## config.mk

```make
export PLATFORM = ihp-sg13g2
export DESIGN_NAME = uart_mcu_host
export DESIGN_NICKNAME = d
export VERILOG_FILES = /design/src/rtl/uart_mcu_host.sv
export SDC_FILE = /design/constraint.sdc
export NUM_CORES = 1
export LEC_CHECK = 0
export ABC_CLOCK_PERIOD_IN_PS = 4400
export BUFFER_PORTS_ARGS = -buffer_cell sg13g2_buf_2
export CORE_ASPECT_RATIO = 1.1
export CORE_MARGIN = 17
export CORE_UTILIZATION = 45
export DETAILED_ROUTE_END_ITERATION = 10
export GPL_TIMING_DRIVEN = 0
export SYNTH_ARGS = -nofsm -noshare
export SYNTH_HDL_FRONTEND = slang
export SYNTH_SLANG_ARGS = --single-unit
```

## constraint.sdc

```tcl
create_clock -name sys_clk -period 4.4 [get_ports sys_clk]
set_input_delay 0.66 -clock sys_clk [delete_from_list [all_inputs] [get_ports sys_clk]]
set_output_delay 0.66 -clock sys_clk [all_outputs]
set_load 0.005 [all_outputs]
```

## src/rtl/uart_mcu_host.sv

```systemverilog
// -----------------------------------------------------------------------------
// uart_mcu_host
//
// Host-side transaction sequencer sitting in front of a byte-wide UART.
// Every accepted request sends a command byte followed by a data byte, leaving
// GAP_CYCLES idle cycles after each byte. Reads (commands 0x20..0x27 and
// 0x50..0x57) then wait up to TIMEOUT_CYCLES for one reply byte. Command 0x00
// is rejected with an error completion and nothing is transmitted.
//
// Parameters
//   TIMEOUT_CYCLES  cycles spent waiting for a reply before giving up (>= 1)
//   GAP_CYCLES      idle cycles inserted after each transmitted byte (>= 1)
//
// Ports
//   sys_clk         single clock
//   sys_rst         asynchronous, active-high reset
//   req_valid       request offered
//   req_ready       request can be accepted (high only in IDLE)
//   req_cmd         command byte, latched on acceptance
//   req_data        data byte, latched on acceptance
//   rsp_valid       one-cycle completion pulse
//   rsp_timeout     qualifies rsp_valid: a read got no reply in time
//   rsp_err         qualifies rsp_valid: the command was rejected
//   rsp_data        reply byte of the last read, held until the next completion
//   uart_en         one-cycle transmit strobe to the UART
//   uart_data_in    byte presented to the UART while uart_en is high
//   uart_tx_busy    UART is serialising a byte
//   uart_done       level from the UART; a rising edge means a byte arrived
//   uart_data_out   received byte from the UART
// -----------------------------------------------------------------------------
module uart_mcu_host #(
   parameter int TIMEOUT_CYCLES = 100000,
   parameter int GAP_CYCLES     = 16
) (
   input  logic       sys_clk,
   input  logic       sys_rst,
   input  logic       req_valid,
   output logic       req_ready,
   input  logic [7:0] req_cmd,
   input  logic [7:0] req_data,
   output logic       rsp_valid,
   output logic       rsp_timeout,
   output logic       rsp_err,
   output logic [7:0] rsp_data,
   output logic       uart_en,
   output logic [7:0] uart_data_in,
   input  logic       uart_tx_busy,
   input  logic       uart_done,
   input  logic [7:0] uart_data_out
);

   // State encoding kept as plain constants so the netlist stays readable in
   // older flows.
   localparam logic [3:0] S_IDLE     = 4'd0;
   localparam logic [3:0] S_TX_CMD   = 4'd1;
   localparam logic [3:0] S_WAIT_CMD = 4'd2;
   localparam logic [3:0] S_GAP_CMD  = 4'd3;
   localparam logic [3:0] S_TX_DAT   = 4'd4;
   localparam logic [3:0] S_WAIT_DAT = 4'd5;
   localparam logic [3:0] S_GAP_DAT  = 4'd6;
   localparam logic [3:0] S_WAIT_RSP = 4'd7;
   localparam logic [3:0] S_DONE     = 4'd8;

   // Terminal counts: the gap lasts GAP_CYCLES cycles (counts 0..GAP_CYCLES-1)
   // and the reply window lasts TIMEOUT_CYCLES cycles in the same way.
   localparam logic [15:0] GAP_LAST     = 16'(GAP_CYCLES - 1);
   localparam logic [31:0] TIMEOUT_LAST = 32'(TIMEOUT_CYCLES - 1);

   // ---------------------------------------------------------------------------
   // Registers
   // ---------------------------------------------------------------------------
   logic [3:0]  r_state;
   logic [7:0]  r_cmd;
   logic [7:0]  r_data;
   logic        r_is_read;
   logic        r_err;
   logic        r_timeout;
   logic [7:0]  r_rsp_data;
   logic [15:0] r_gap_cnt;
   logic [31:0] r_timeout_cnt;
   logic        r_busy_q;
   logic        r_done_q;

   // ---------------------------------------------------------------------------
   // Combinational helpers
   // ---------------------------------------------------------------------------
   logic [3:0]  w_state_next;
   logic        w_accept;
   logic        w_cmd_is_read;
   logic        w_busy_fall;
   logic        w_done_rise;
   logic        w_gap_last;
   logic        w_timeout_last;
   logic        w_in_gap;

   assign w_accept       = req_valid && (r_state == S_IDLE);
   // 0x20..0x27 and 0x50..0x57 share their upper five bits within each range.
   assign w_cmd_is_read  = (req_cmd[7:3] == 5'b00100) || (req_cmd[7:3] == 5'b01010);
   assign w_busy_fall    = r_busy_q && !uart_tx_busy;
   assign w_done_rise    = uart_done && !r_done_q;
   assign w_gap_last     = (r_gap_cnt == GAP_LAST);
   assign w_timeout_last = (r_timeout_cnt == TIMEOUT_LAST);
   assign w_in_gap       = (r_state == S_GAP_CMD) || (r_state == S_GAP_DAT);

   // ---------------------------------------------------------------------------
   // Next-state logic
   // ---------------------------------------------------------------------------
   // NOTE: the default assignment at the top of an always_comb block keeps every
   // path assigned, so no latch can be inferred for w_state_next.
   always_comb begin
      w_state_next = r_state;
      case (r_state)
         S_IDLE: begin
            if (w_accept) begin
               w_state_next = (req_cmd == 8'h00) ? S_DONE : S_TX_CMD;
            end
         end
         S_TX_CMD: begin
            if (!uart_tx_busy) w_state_next = S_WAIT_CMD;
         end
         S_WAIT_CMD: begin
            if (w_busy_fall) w_state_next = S_GAP_CMD;
         end
         S_GAP_CMD: begin
            if (w_gap_last) w_state_next = S_TX_DAT;
         end
         S_TX_DAT: begin
            if (!uart_tx_busy) w_state_next = S_WAIT_DAT;
         end
         S_WAIT_DAT: begin
            if (w_busy_fall) w_state_next = S_GAP_DAT;
         end
         S_GAP_DAT: begin
            if (w_gap_last) w_state_next = r_is_read ? S_WAIT_RSP : S_DONE;
         end
         S_WAIT_RSP: begin
            if (w_done_rise || w_timeout_last) w_state_next = S_DONE;
         end
         S_DONE: begin
            w_state_next = S_IDLE;
         end
         default: begin
            w_state_next = S_IDLE;
         end
      endcase
   end

   // ---------------------------------------------------------------------------
   // Sequential state, counters and captured values
   // ---------------------------------------------------------------------------
   // NOTE: all state is updated with non-blocking assignments so every register
   // samples the pre-edge values of the others, independent of statement order.
   always_ff @(posedge sys_clk or posedge sys_rst) begin
      if (sys_rst) begin
         r_state       <= S_IDLE;
         r_cmd         <= 8'h00;
         r_data        <= 8'h00;
         r_is_read     <= 1'b0;
         r_err         <= 1'b0;
         r_timeout     <= 1'b0;
         r_rsp_data    <= 8'h00;
         r_gap_cnt     <= 16'h0000;
         r_timeout_cnt <= 32'h0000_0000;
         r_busy_q      <= 1'b0;
      end else begin
         r_state  <= w_state_next;
         r_busy_q <= uart_tx_busy;

         // The gap counter restarts on every state change, so each gap state
         // always begins counting from zero.
         if (w_state_next != r_state) begin
            r_gap_cnt <= 16'h0000;
         end else if (w_in_gap) begin
            r_gap_cnt <= r_gap_cnt + 16'h0001;
         end

         case (r_state)
            S_IDLE: begin
               if (w_accept) begin
                  r_cmd     <= req_cmd;
                  r_data    <= req_data;
                  r_is_read <= w_cmd_is_read;
                  r_err     <= (req_cmd == 8'h00);
                  r_timeout <= 1'b0;
               end
            end
            S_GAP_DAT: begin
               if (w_gap_last) r_timeout_cnt <= 32'h0000_0000;
            end
            S_WAIT_RSP: begin
               // A reply arriving in the last window cycle still counts.
               if (w_done_rise) begin
                  r_rsp_data <= uart_data_out;
               end else if (w_timeout_last) begin
                  r_timeout  <= 1'b1;
                  r_rsp_data <= 8'h00;
               end else if (r_timeout_cnt != 32'hFFFF_FFFF) begin
                  r_timeout_cnt <= r_timeout_cnt + 32'h0000_0001;
               end
            end
            default: begin
            end
         endcase
      end
   end

   // Edge-detect history for uart_done. It deliberately has no reset: it keeps
   // following uart_done through reset, so a level that is already high when
   // reset releases is never mistaken for a fresh reply. Rises seen outside
   // WAIT_RSP are absorbed here and never reach rsp_data.
   // NOTE: a register that carries no state worth restoring is left out of the
   // reset branch; resetting it would create a false edge on release.
   always_ff @(posedge sys_clk) begin
      r_done_q <= uart_done;
   end

   // ---------------------------------------------------------------------------
   // Outputs
   // ---------------------------------------------------------------------------
   assign req_ready   = (r_state == S_IDLE);
   assign rsp_valid   = (r_state == S_DONE);
   assign rsp_timeout = rsp_valid && r_timeout;
   assign rsp_err     = rsp_valid && r_err;
   assign rsp_data    = r_rsp_data;

   // The strobe is only raised once the UART is idle; leaving the TX state on
   // that same cycle limits it to exactly one cycle.
   assign uart_en      = ((r_state == S_TX_CMD) || (r_state == S_TX_DAT)) && !uart_tx_busy;
   assign uart_data_in = (r_state == S_TX_CMD) ? r_cmd  :
                         (r_state == S_TX_DAT) ? r_data : 8'h00;

endmodule

```

==> metrics.log, run 1 <==
[metrics] transition at the pin with the smallest max-transition slack: 0.430 ns
[metrics] type of destination of the critical path: output port
[metrics] reg-to-reg startpoint: r_state[0]
[metrics] total half-perimeter wirelength after legalization and detailed placement: approximately 13 mm
[metrics] ranking of synthesized cells by area: dfrbpq_1 48%, nor4_1 6.6%, nand2_1 4.3%
[metrics] Worst VDD drop: 0.00252 V
[metrics] clk root buf: buf_4
[metrics] unrepaired setup endpoints after global routing: false
[metrics] antenna violations before repair: 0
[metrics] cts bufs inserted: 17
[metrics] sequential cell area fraction in the yosys report: around half
[metrics] Cell Chain, Critical Path: buf_2, buf_1, nor2b_1, buf_1, buf_1, a22oi_1, nor2_1, buf_2
[metrics] area fraction in compound gates after synthesis: 11.0%
[metrics] routability congestion estimate from global placement: 0.507
[metrics] Switching Power: 0.572 mW
[metrics] Setup Crit Path Kind: flip-flop to output port
[metrics] Remaining Overflow, GRT: 0
[metrics] mux share of post-synthesis cell area: 4.21%
[metrics] final setup TNS: 0 ns
[metrics] total power consumption of the routed design: 2.35 mW
[metrics] Die Width: 163 um
[metrics] top cell type's share of synthesized area: ~48%
[metrics] Syn Inst Count: 501
[metrics] simple-gate share of the synthesized area: 27.2%
[metrics] xor/xnor cell area share of the yosys netlist: roughly 3.0%
[metrics] Rows: 36
[metrics] stage delay of the slowest cell on the critical path: 0.20 ns
[metrics] Clk Latency, worst-skew pair: 0.33 ns
[metrics] Port-buffer cells: slightly below 50
[metrics] Top-Level Pins: 50
[metrics] largest area contributor in the synthesized netlist: dfrbpq_1
[metrics] drc violations: 0
[metrics] CTS tree: built
[metrics] Metal3 Usage GRT: 12.1%
[metrics] library cell appearing most often on the critical path: buf_1
[metrics] master of the slowest instance on the critical path: buf_1
[metrics] Sw Share: between 20 and 25%
[metrics] beginning of the critical path: r_state[2]
[metrics] GRT Resource Usage Total: 8.28%
[metrics] sequential group share of total power: 57.2%
[metrics] Metal2 Wirelength: 9.27 mm
[metrics] routed length per instance: 27.0 um
[metrics] failing checks: fanout limit
[metrics] cell-internal power: 1.78 mW
[metrics] count of instances resized after the clock tree is built: 0
[metrics] CTS H-tree lvls: 4
[metrics] Via density: 6.53
[metrics] highest net fanout along the worst path: 8
[metrics] Die Footprint: about 29000 um^2
[metrics] crit share post-route: 49.7%
[metrics] clock sink count: slightly above 80
[metrics] Nets: 637
[metrics] Final Hold Fails: 0
[metrics] Initial Utilization: 46.9%
[metrics] top flip-flop cell by instance count after synthesis: dfrbpq_1
[metrics] Yosys warning count: 1
[metrics] number of buffers inserted to repair setup after CTS: 0
[metrics] Metal4 Track Usage GR: 0%
[metrics] area added between synthesis and finish: 14.7%
[metrics] Clock Power Share: 20.9%
[metrics] Metal2 Usage GRT: 22.1%
[metrics] launching element type of the critical path: flip-flop
[metrics] hold buffer count at cts: 0
[metrics] first-pass GRT wire length: 27.4 mm
[metrics] Post-Route WL: 16.8 mm
[metrics] Min-Delay Startpoint: rsp_data[7]
[metrics] Power Dens Cells: 250 nW/um^2
[metrics] Metal3 wire len: between 6 and 7 mm
[metrics] Lkg Pwr: between 500 and 600 nW
[metrics] unique cell type count in the Yosys netlist: 32
[metrics] maximum clock insertion buffer count: 2
[metrics] Metal4 WL post-DR: roughly 600 um
[metrics] die span in y: between 150 and 200 um
[metrics] max-slew violation count: 0
[metrics] post-CTS clock slew at the launch and capture registers of the worst setup and hold paths: 0.03 ns
[metrics] Peak Freq: 457 MHz
[metrics] fraction of final layout cells with drive strength greater than 1: 14.0%
[metrics] GRT busiest layer: Metal2
[metrics] CP Data Arrival Time: 1.53 ns
[metrics] Gate power share: between 20 and 25%
[metrics] syn avg cell area: 16.3 um^2
[metrics] post-route ant nets: 0
[metrics] remaining max-slew budget at the tightest pin: 82.8%
[metrics] final setup violating endpoints: 0
[metrics] Final Skew: just under 0.004 ns
[metrics] outcome: complete, but fails checks
[metrics] data required time at the worst endpoint: 3.74 ns
[metrics] clock period minus worst slack: 2.19 ns
[metrics] dominant combinational cell family by area after synthesis: simple AND/OR/NAND/NOR gates
[metrics] pin count of the biggest net entering global routing: 17
[metrics] via count of the first global-routing pass: ~4200
[metrics] vias post-DR: 4054
[metrics] Seq cells post-synth: 81
[metrics] number of diodes: 0
[metrics] pins over their fanout limit: 1
[metrics] cell area after synthesis: 8190 um^2
[metrics] type of the tightest min-delay check: flip-flop to flip-flop
[metrics] TAP cells: 0
[metrics] number of nets produced by synthesis: 530
[metrics] Core Area: roughly 17000 um^2
[metrics] # Max-Cap Violations: 0
[metrics] length of the first detailed-routing pass in iterations: 5
[metrics] initial drt markers: 248
[cell usage after synthesis, drive strengths merged (16+ instances only)]
cell type and count:
nor2 23, mux2 19, nand2 49, o21ai 20, nor4 53, a21o 21, buf 38, dfrbpq 81
a22oi 25, inv 29, a21oi 18, nand4 16, nand3 21
[layout by cell type (no fill, tap or decap), types with 2 or more instances in the layout]
master / count
nor4_1: 50
nand2b_1: 9
or2_1: 8
a22oi_1: 25
o21ai_1: 20
nor4_2: 3
a21o_1: 21
nand2_1: 49
xnor2_1: 13
and2_1: 10
buf_8: 17
inv_1: 44
or3_1: 7
and3_1: 5
buf_1: 61
nor2_1: 23
buf_2: 62
dfrbpq_1: 81
and4_1: 8
nand4_1: 16
nand3_1: 21
nor3_1: 14
a21oi_1: 17
mux2_1: 19
or4_1: 2
nor2b_1: 5
buf_4: 3
xor2_1: 4
[critical path: cells and delay by family, from the launching register on]
kind | cells | cell delay (ns)
buffers and inverters | 5 | 0.65
and+or+nand+nor | 2 | 0.24
DFF | 1 | 0.17
AOI/OAI and AO/OA | 1 | 0.12
[logic make-up after synthesis]
family	after synthesis
other	1
xor gates and xnor gates	17
buffers and inverters	67
DFF	81
AOI/OAI and AO/OA	85
muxes	19
and+or+nand+nor	231
[state kept, by name, indices dropped and copies added (netlist names)]
name / count
r_busy_q: 1
r_cmd: 8
r_data: 8
r_done_q: 1
r_err: 1
r_gap_cnt: 16
r_is_read: 1
r_state: 4
r_timeout: 1
r_timeout_cnt: 32
rsp_data: 8
[final cells by class]
| type | count | area, um^2 |
|---|---|---|
| sequential | 81 | 3970 |
| multi-input combinational | 352 | 3720 |
| buffer | 38 | 330 |
| inverter | 29 | 158 |
| timing repair buffer | 88 | 728 |
| clock buffer | 17 | 392 |
| clock inverter | 15 | 81.6 |
| tie | 1 | 7.26 |
| fill | 999 | 8050 |
[power by group through the flow]
stage	sequential (mW)	clock (mW)	combinational, mW
5_1_grt	1.36	0.533	0.576
3_3_place_gp	1.35	0	0.478
6_report	1.34	0.492	0.514
2_1_floorplan	1.33	0	0.339
3_5_place_dp	1.35	0	0.515
4_1_cts	1.34	0.503	0.518
[worst paths after layout]
check,end,slack (ns),cells after the start
setup / recovery,uart_data_in[1],2.21,8
hold / removal,rsp_data[7],0.30,2
setup reg to reg,r_timeout_cnt[14],2.22,12
hold reg to reg,rsp_data[7],0.30,2
max in group asynchronous,r_cmd[0],3.00,6
min in group asynchronous,r_timeout_cnt[22],0.69,3
[per-layer routing]
| layer | share of wire (%) | up-vias |
|---|---|---|
| Metal1 | - | 2102 |
| Metal2 | 55 | 1859 |
| Metal3 | 41 | 93 |
| Metal4 | 3.7 | 0 |
| Metal5 | 0 | - |
[metrics by stage]
stage | worst slack (ns) | utilization [%] | hold slack (ns) | cells | instance area (um^2)
6_report | 2.21 | 53.8 | 0.302 | 621 | 9390
5_1_grt | 2.00 | 53.8 | 0.314 | 621 | 9390
4_1_cts | 2.18 | 53.8 | 0.301 | 621 | 9390
3_5_place_dp | 2.19 | 51.1 | 0.290 | 589 | 8910
3_3_place_gp | 1.53 | 49.5 | 0.288 | 550 | 8630
2_1_floorplan | 2.14 | - | 0.262 | 501 | 8190
Note: power is estimated with default switching activity, not from simulation.
==> inputs of run 2 (changes only) <==
--- a/config.mk
+++ b/config.mk
@@ -5,13 +5,14 @@
 export SDC_FILE = /design/constraint.sdc
 export NUM_CORES = 1
 export LEC_CHECK = 0
-export ABC_CLOCK_PERIOD_IN_PS = 4400
+export ABC_CLOCK_PERIOD_IN_PS = 1750
 export BUFFER_PORTS_ARGS = -buffer_cell sg13g2_buf_2
 export CORE_ASPECT_RATIO = 1.1
 export CORE_MARGIN = 17
 export CORE_UTILIZATION = 45
 export DETAILED_ROUTE_END_ITERATION = 10
 export GPL_TIMING_DRIVEN = 0
+export PLACE_DENSITY = 0.67
 export SYNTH_ARGS = -nofsm -noshare
 export SYNTH_HDL_FRONTEND = slang
 export SYNTH_SLANG_ARGS = --single-unit
==> constraint.sdc (replaced) <==
create_clock -name sys_clk -period 1.75 [get_ports sys_clk]
set_input_delay 0.2625 -clock sys_clk [delete_from_list [all_inputs] [get_ports sys_clk]]
set_output_delay 0.2625 -clock sys_clk [all_outputs]
set_load 0.005 [all_outputs]
==> run 2 against run 1 <==
- the flow still finishes with violations (fanout limit)
- largest cell class unchanged
- register-to-register slack worse by 2.2 ns
- combinational power rose to 2.9 times the previous value
- critical path type is now flip-flop to flip-flop
- power rose to 2.6 times the previous value
==> metrics.log, run 2 (synthesized netlist as in run 1, its figures left out) <==
[metrics] clock sink count: 81
[metrics] Die Width: 163 um
[metrics] die span in y: 175 um
[metrics] failing checks: fanout limit
[metrics] total half-perimeter wirelength after legalization and detailed placement: 12.8 mm
[metrics] antenna violations before repair: 0
[metrics] via count of the first global-routing pass: 4330
[metrics] register with the most flip-flops: r_timeout_cnt
[metrics] master of the slowest instance on the critical path: dfrbpq_1
[metrics] final setup violating endpoints: 0
[metrics] data required time at the worst endpoint: 1.97 ns
[metrics] maximum clock insertion buffer count: 2
[metrics] fraction of final layout cells with drive strength greater than 1: between 20% and 30%
[metrics] transition at the pin with the smallest max-transition slack: 0.383 ns
[metrics] Metal2 Wirelength: 9.65 mm
[metrics] total power consumption of the routed design: between 6 and 7 mW
[metrics] post-route design area: between 9000 and 10000 um^2
[metrics] stage delay of the slowest cell on the critical path: 0.26 ns
[metrics] CTS H-tree lvls: 4
[metrics] Worst path top cell family by delay: simple AND/OR/NAND/NOR gates
[metrics] Metal4 WL post-DR: 647 um
[metrics] cts bufs inserted: 17
[metrics] first-pass GRT wire length: 27.8 mm
[metrics] drc violations: 0
[metrics] area added between synthesis and finish: 21.1%
[metrics] Power Dens Cells: 613 nW/um^2
[metrics] Port-buffer cells: 49
[metrics] Setup Crit Path Kind: flip-flop to flip-flop
[metrics] Min-Delay Startpoint: uart_tx_busy
[metrics] final setup TNS: 0 ns
[metrics] Clk Latency, worst-skew pair: 0.34 ns
[metrics] reg-to-reg startpoint: r_timeout_cnt[13]
[metrics] placed cells: 589
[metrics] routability congestion estimate from global placement: 0.503
[metrics] routed length per instance: 26.6 um
[metrics] # Max-Cap Violations: 0
[metrics] pins over their fanout limit: 1
[metrics] Die Footprint: between 20000 and 30000 um^2
[metrics] post-route ant nets: 0
[metrics] Lkg Pwr: 520 nW
[metrics] CP Data Arrival Time: 1.90 ns
[metrics] Remaining Overflow, GRT: 0
[metrics] Worst VDD drop: between 0.008 and 0.009 V
[metrics] clk root buf: buf_4
[metrics] final worst slack: 0.0648 ns
[metrics] fill cell count: between 900 and 1000
[metrics] Final Skew: 0.0179 ns
[metrics] CTS tree: built
[metrics] Metal3 Usage GRT: 12.3%
[metrics] area after detailed placement: 8920 um^2
[metrics] Nets: 666
[metrics] Final Hold Fails: 0
[metrics] number of diodes: 0
[metrics] clock period minus worst slack: approximately 1.7 ns
[metrics] Via density: 6.53
[metrics] outcome: complete, but fails checks
[metrics] max FFs per register: 32
[metrics] remaining max-slew budget at the tightest pin: 84.7%
[metrics] core occupancy in the finished layout: 56.8%
[metrics] type of destination of the critical path: flip-flop
[metrics] final instance count without filler cells: 650
[metrics] Rows: 36
[metrics] CP Buf/Inv Count: 4
[metrics] Top-Level Pins: 50
[metrics] post-CTS clock slew at the launch and capture registers of the worst setup and hold paths: 0.03 ns
[metrics] pre-CTS setup slack: -0.397 ns
[metrics] Post-Route WL: approximately 17 mm
[metrics] worst hold-check slack: approximately 0.044 ns
[metrics] type of the tightest min-delay check: input pin to flip-flop
[metrics] GRT busiest layer: Metal2
[metrics] crit share post-route: 96.3%
[metrics] launching element type of the critical path: flip-flop
[metrics] Metal3 wire len: 6.98 mm
[metrics] GRT Resource Usage Total: 8.40%
[metrics] highest net fanout along the worst path: 8
[metrics] Metal4 Track Usage GR: 0.174%
[metrics] most common cell after layout, fill and taps aside: dfrbpq_1
[metrics] Core Area: between 15000 and 20000 um^2
[metrics] largest registers ranked by flip-flop count: r_timeout_cnt: 32 flops, r_gap_cnt: 16 flops
[metrics] Peak Freq: 593 MHz
[metrics] initial drt markers: 391
[metrics] Initial Utilization: 46.9%
[metrics] highest-count cells in the layout ignoring fill and taps: 77 x dfrbpq_1, 68 x buf_2, 67 x buf_1
[metrics] Cell Chain, Critical Path: nand3_1, buf_1, nor4_2, nand4_1, buf_2, nor4_2, buf_8, buf_2, nor4_1, a21o_1
[metrics] TAP cells: 0
[metrics] length of the first detailed-routing pass in iterations: 4
[metrics] max-slew violation count: 0
[metrics] pin count of the biggest net entering global routing: 17
[metrics] Metal2 Usage GRT: 22.2%
[metrics] vias post-DR: 4245
[metrics] beginning of the critical path: r_timeout_cnt[13]
run 2: cell count changes in the layout (fill, tap and decap cells not counted), sizes merged:
cell | previous run | this run
dlygate4sd3 | 0 | 1
buf | 143 | 171
run 2: final timing paths:
kind,end,slack [ns],depth (start not counted)
max reg2reg,r_timeout_cnt[11],0.06,10
min reg2reg,r_timeout,0.29,2
min in group asynchronous,r_state[1],0.26,3
max in group asynchronous,r_cmd[0],0.66,6
min,r_busy_q,0.04,1
max,r_timeout_cnt[11],0.06,10
run 2: routing by layer:
| layer | share of wire (%) | vias to the layer above |
|---|---|---|
| Metal1 | - | 2151 |
| Metal2 | 56 | 1975 |
| Metal3 | 40 | 117 |
| Metal4 | 3.7 | 2 |
| Metal5 | 0.17 | - |
run 2: timing repair:
item,CTS,global route
setup buffers,11,22
endpoints found under the hold margin,1,0
endpoints found under the setup margin,53,50
gates resized for setup,32,30
hold buffers,1,0
pin swaps,9,14
run 2: cell type report:
type                    instances  area (um^2)  share of cell area [%]
repair buffers                122         1110                    11.2
plain buffers                  33          312                    3.15
tie cells                       1         7.26                  0.0732
inverters                      29          160                    1.61
clock inverters                15         81.6                   0.824
multi-input cells             352         3870                    39.1
flip-flops and latches         81         3980                    40.1
clock buffers                  17          392                    3.95
run 2: report_power, final:
group	internal [mW]	switching [mW]	total (mW)
clock network	0.715	0.508	1.22
registers	3.16	0.229	3.39
logic	0.722	0.748	1.47
==> inputs of run 3 (changes only) <==
--- a/config.mk
+++ b/config.mk
@@ -9,10 +9,10 @@
 export BUFFER_PORTS_ARGS = -buffer_cell sg13g2_buf_2
 export CORE_ASPECT_RATIO = 1.1
 export CORE_MARGIN = 17
-export CORE_UTILIZATION = 45
+export CORE_UTILIZATION = 44
 export DETAILED_ROUTE_END_ITERATION = 10
 export GPL_TIMING_DRIVEN = 0
-export PLACE_DENSITY = 0.67
+export PLACE_DENSITY = 0.66
 export SYNTH_ARGS = -nofsm -noshare
 export SYNTH_HDL_FRONTEND = slang
 export SYNTH_SLANG_ARGS = --single-unit
==> run 3 against run 2 <==
- the flow still finishes with violations (fanout limit)
- combinational power hardly changed
- clock-buffer cell count stayed put
- register-to-register slack hardly changed
- first-iteration DRC count is 22% lower
- hold slack better by 0.021 ns
- maximum frequency is 0.80% lower
- sequential power hardly changed
- critical path depth is 1 lower
- global-route usage is 0.079 points lower
- via count is 0.42% lower
- largest cell class unchanged
- largest power group unchanged
- highest routed layer is now Metal4
==> metrics.log, run 3 (synthesized netlist as in run 1, its figures left out) <==
[metrics] outcome: complete, but fails checks
[metrics] failing checks: fanout limit
[metrics] vias post-DR: 4227
[metrics] hold buffer count at cts: 0
[metrics] Worst path top cell family by delay: simple AND/OR/NAND/NOR gates
[metrics] max-slew violation count: 0
[metrics] CP Data Arrival Time: roughly 1.9 ns
[metrics] routed length per instance: 27.2 um
[metrics] Metal3 wire len: 7.02 mm
[metrics] pin count of the biggest net entering global routing: 17
[metrics] Clk Latency, worst-skew pair: 0.30 ns
[metrics] pins over their fanout limit: 1
[metrics] Via density: 6.56
[metrics] CTS tree: built
[metrics] Peak Freq: 589 MHz
[metrics] Die Footprint: around 29000 um^2
[metrics] via count of the first global-routing pass: between 4000 and 5000
[metrics] Cell Chain, Critical Path: nor4_2, nand4_1, buf_1, or4_1, nand2_2, buf_1, buf_2, nor4_1, or3_1
[metrics] beginning of the critical path: r_timeout_cnt[13]
[metrics] Power Dens Cells: 678 nW/um^2
[metrics] worst hold-check slack: 0.0643 ns
[metrics] routability congestion estimate from global placement: around 0.51
[metrics] Initial Utilization: 45.2%
[metrics] highest net fanout along the worst path: 8
[metrics] Worst VDD drop: 0.00569 V
[metrics] fraction of final layout cells with drive strength greater than 1: approximately a fifth
[metrics] total half-perimeter wirelength after legalization and detailed placement: about 13 mm
[metrics] Nets: 660
[metrics] Die Width: 164 um
[metrics] CP Buf/Inv Count: 3
[metrics] initial drt markers: 306
[metrics] # Max-Cap Violations: 0
[metrics] transition at the pin with the smallest max-transition slack: around 0.36 ns
[metrics] cts bufs inserted: 17
[metrics] drc violations: 0
[metrics] first-pass GRT wire length: 27.9 mm
[metrics] top routing layer in use: Metal4
[metrics] remaining max-slew budget at the tightest pin: between 80% and 90%
[metrics] GRT Resource Usage Total: ~8.3%
[metrics] CTS H-tree lvls: 4
[metrics] max FFs per register: 32
[metrics] post-route ant nets: 0
[metrics] maximum clock insertion buffer count: 2
[metrics] highest-count cells in the layout ignoring fill and taps: 78 x dfrbpq_1, 69 x buf_2, 62 x buf_1
[metrics] Rows: 37
[metrics] largest registers ranked by flip-flop count: r_timeout_cnt: 32 flops, r_gap_cnt: 16 flops
[metrics] most common cell after layout, fill and taps aside: dfrbpq_1
[metrics] Port-buffer cells: 49
[metrics] Post-Route WL: 17.5 mm
[metrics] die span in y: between 150 and 200 um
[metrics] Min-Delay Startpoint: uart_done
[metrics] Setup Crit Path Kind: flip-flop to flip-flop
[metrics] Final Skew: 0.00498 ns
[metrics] stage delay of the slowest cell on the critical path: 0.26 ns
[metrics] library cell appearing most often on the critical path: buf_1
[metrics] clock period minus worst slack: between 1.5 and 2 ns
[metrics] unrepaired setup endpoints after global routing: true
[metrics] antenna violations before repair: 0
[metrics] Core Area: 18100 um^2
[metrics] Metal2 Wirelength: 10.0 mm
[metrics] data required time at the worst endpoint: 1.93 ns
[metrics] clk root buf: buf_8
[metrics] type of the tightest min-delay check: input pin to flip-flop
[metrics] clock sink count: 81
[metrics] core occupancy in the finished layout: a little under three fifths
[metrics] Metal4 WL post-DR: 480 um
[metrics] reg-to-reg startpoint: r_timeout_cnt[13]
[metrics] crit share post-route: 97.1%
[metrics] register with the most flip-flops: r_timeout_cnt
[metrics] master of the slowest instance on the critical path: or4_1
[metrics] post-CTS clock slew at the launch and capture registers of the worst setup and hold paths: about 0.030 ns
[metrics] Lkg Pwr: between 500 and 600 nW
[metrics] length of the first detailed-routing pass in iterations: 5
[metrics] Top-Level Pins: 50
[metrics] launching element type of the critical path: flip-flop
[metrics] TAP cells: 0
[metrics] area added between synthesis and finish: 24.8%
[metrics] final setup violating endpoints: 0
[metrics] Final Hold Fails: 0
[metrics] number of diodes: 0
[metrics] type of destination of the critical path: flip-flop
[metrics] Remaining Overflow, GRT: 0
-- run 3: changes by cell type in the layout (fill, tap and decap cells not counted), moves of 3 or more --
cell / change
buf_16: +16
buf_1: -5
buf_4: -3
buf_8: -14
-- run 3: where the power goes --
group / internal (mW) / switching, mW / total (mW)
Clock: 1.39 / 0.633 / 2.03
Sequential: 3.16 / 0.233 / 3.39
Combinational: 0.746 / 0.758 / 1.50
-- run 3: path summary, 6_finish.rpt --
path	slack [ns]	cells after the start	to
setup reg to reg	0.05	9	r_timeout_cnt[23]
hold / removal	0.06	1	r_done_q
hold reg to reg	0.29	2	r_timeout
setup / recovery	0.05	9	r_timeout_cnt[23]
max in group asynchronous	0.69	6	r_cmd[0]
min in group asynchronous	0.52	4	r_timeout_cnt[3]
-- run 3: layout make-up --
class	instances	area, um^2
plain buffers	33	312
clock buffers	17	749
clock inverters	15	81.6
fillers	978	7910
inverters	29	160
multi-input cells	352	3870
flip-flops and latches	81	3970
tie cells	1	7.26
repair buffers	116	1060
-- run 3: repair_timing --
action                     in CTS  in global routing
setup buffers                  10                 18
gates resized for setup        34                 28
setup endpoints to repair      48                 41
pin swaps                       9                 10
-- run 3: stage by stage --
stage               setup WS [ns]  area [um^2]  instances  setup TNS [ns]  power [mW]
CTS                       0.00723         9930        627               0        6.80
finish                     0.0512        10200        644               0        6.92
global placement           -0.167         8630        550           -3.35        4.59
global route              -0.0223        10200        644          -0.137        7.22
detailed placement         -0.389         8920        589          -10.13        4.70
floorplan                   0.133         8190        501               0        4.19
-- run 3: worst reg2reg max path: stages, from the launching register on --
cell      delay, ns
dfrbpq_1       0.24
nor4_2         0.19
nand4_1        0.19
buf_1          0.11
or4_1          0.26
nand2_2        0.08
buf_1          0.14
buf_2          0.16
nor4_1         0.07
or3_1          0.13
-- run 3: metal layers --
metal   vias to the layer above  GRT usage (%)
Metal5                        -              0
Metal4                        0              0
Metal3                      102           12.2
Metal2                     1970           22.1
Metal1                     2155              -
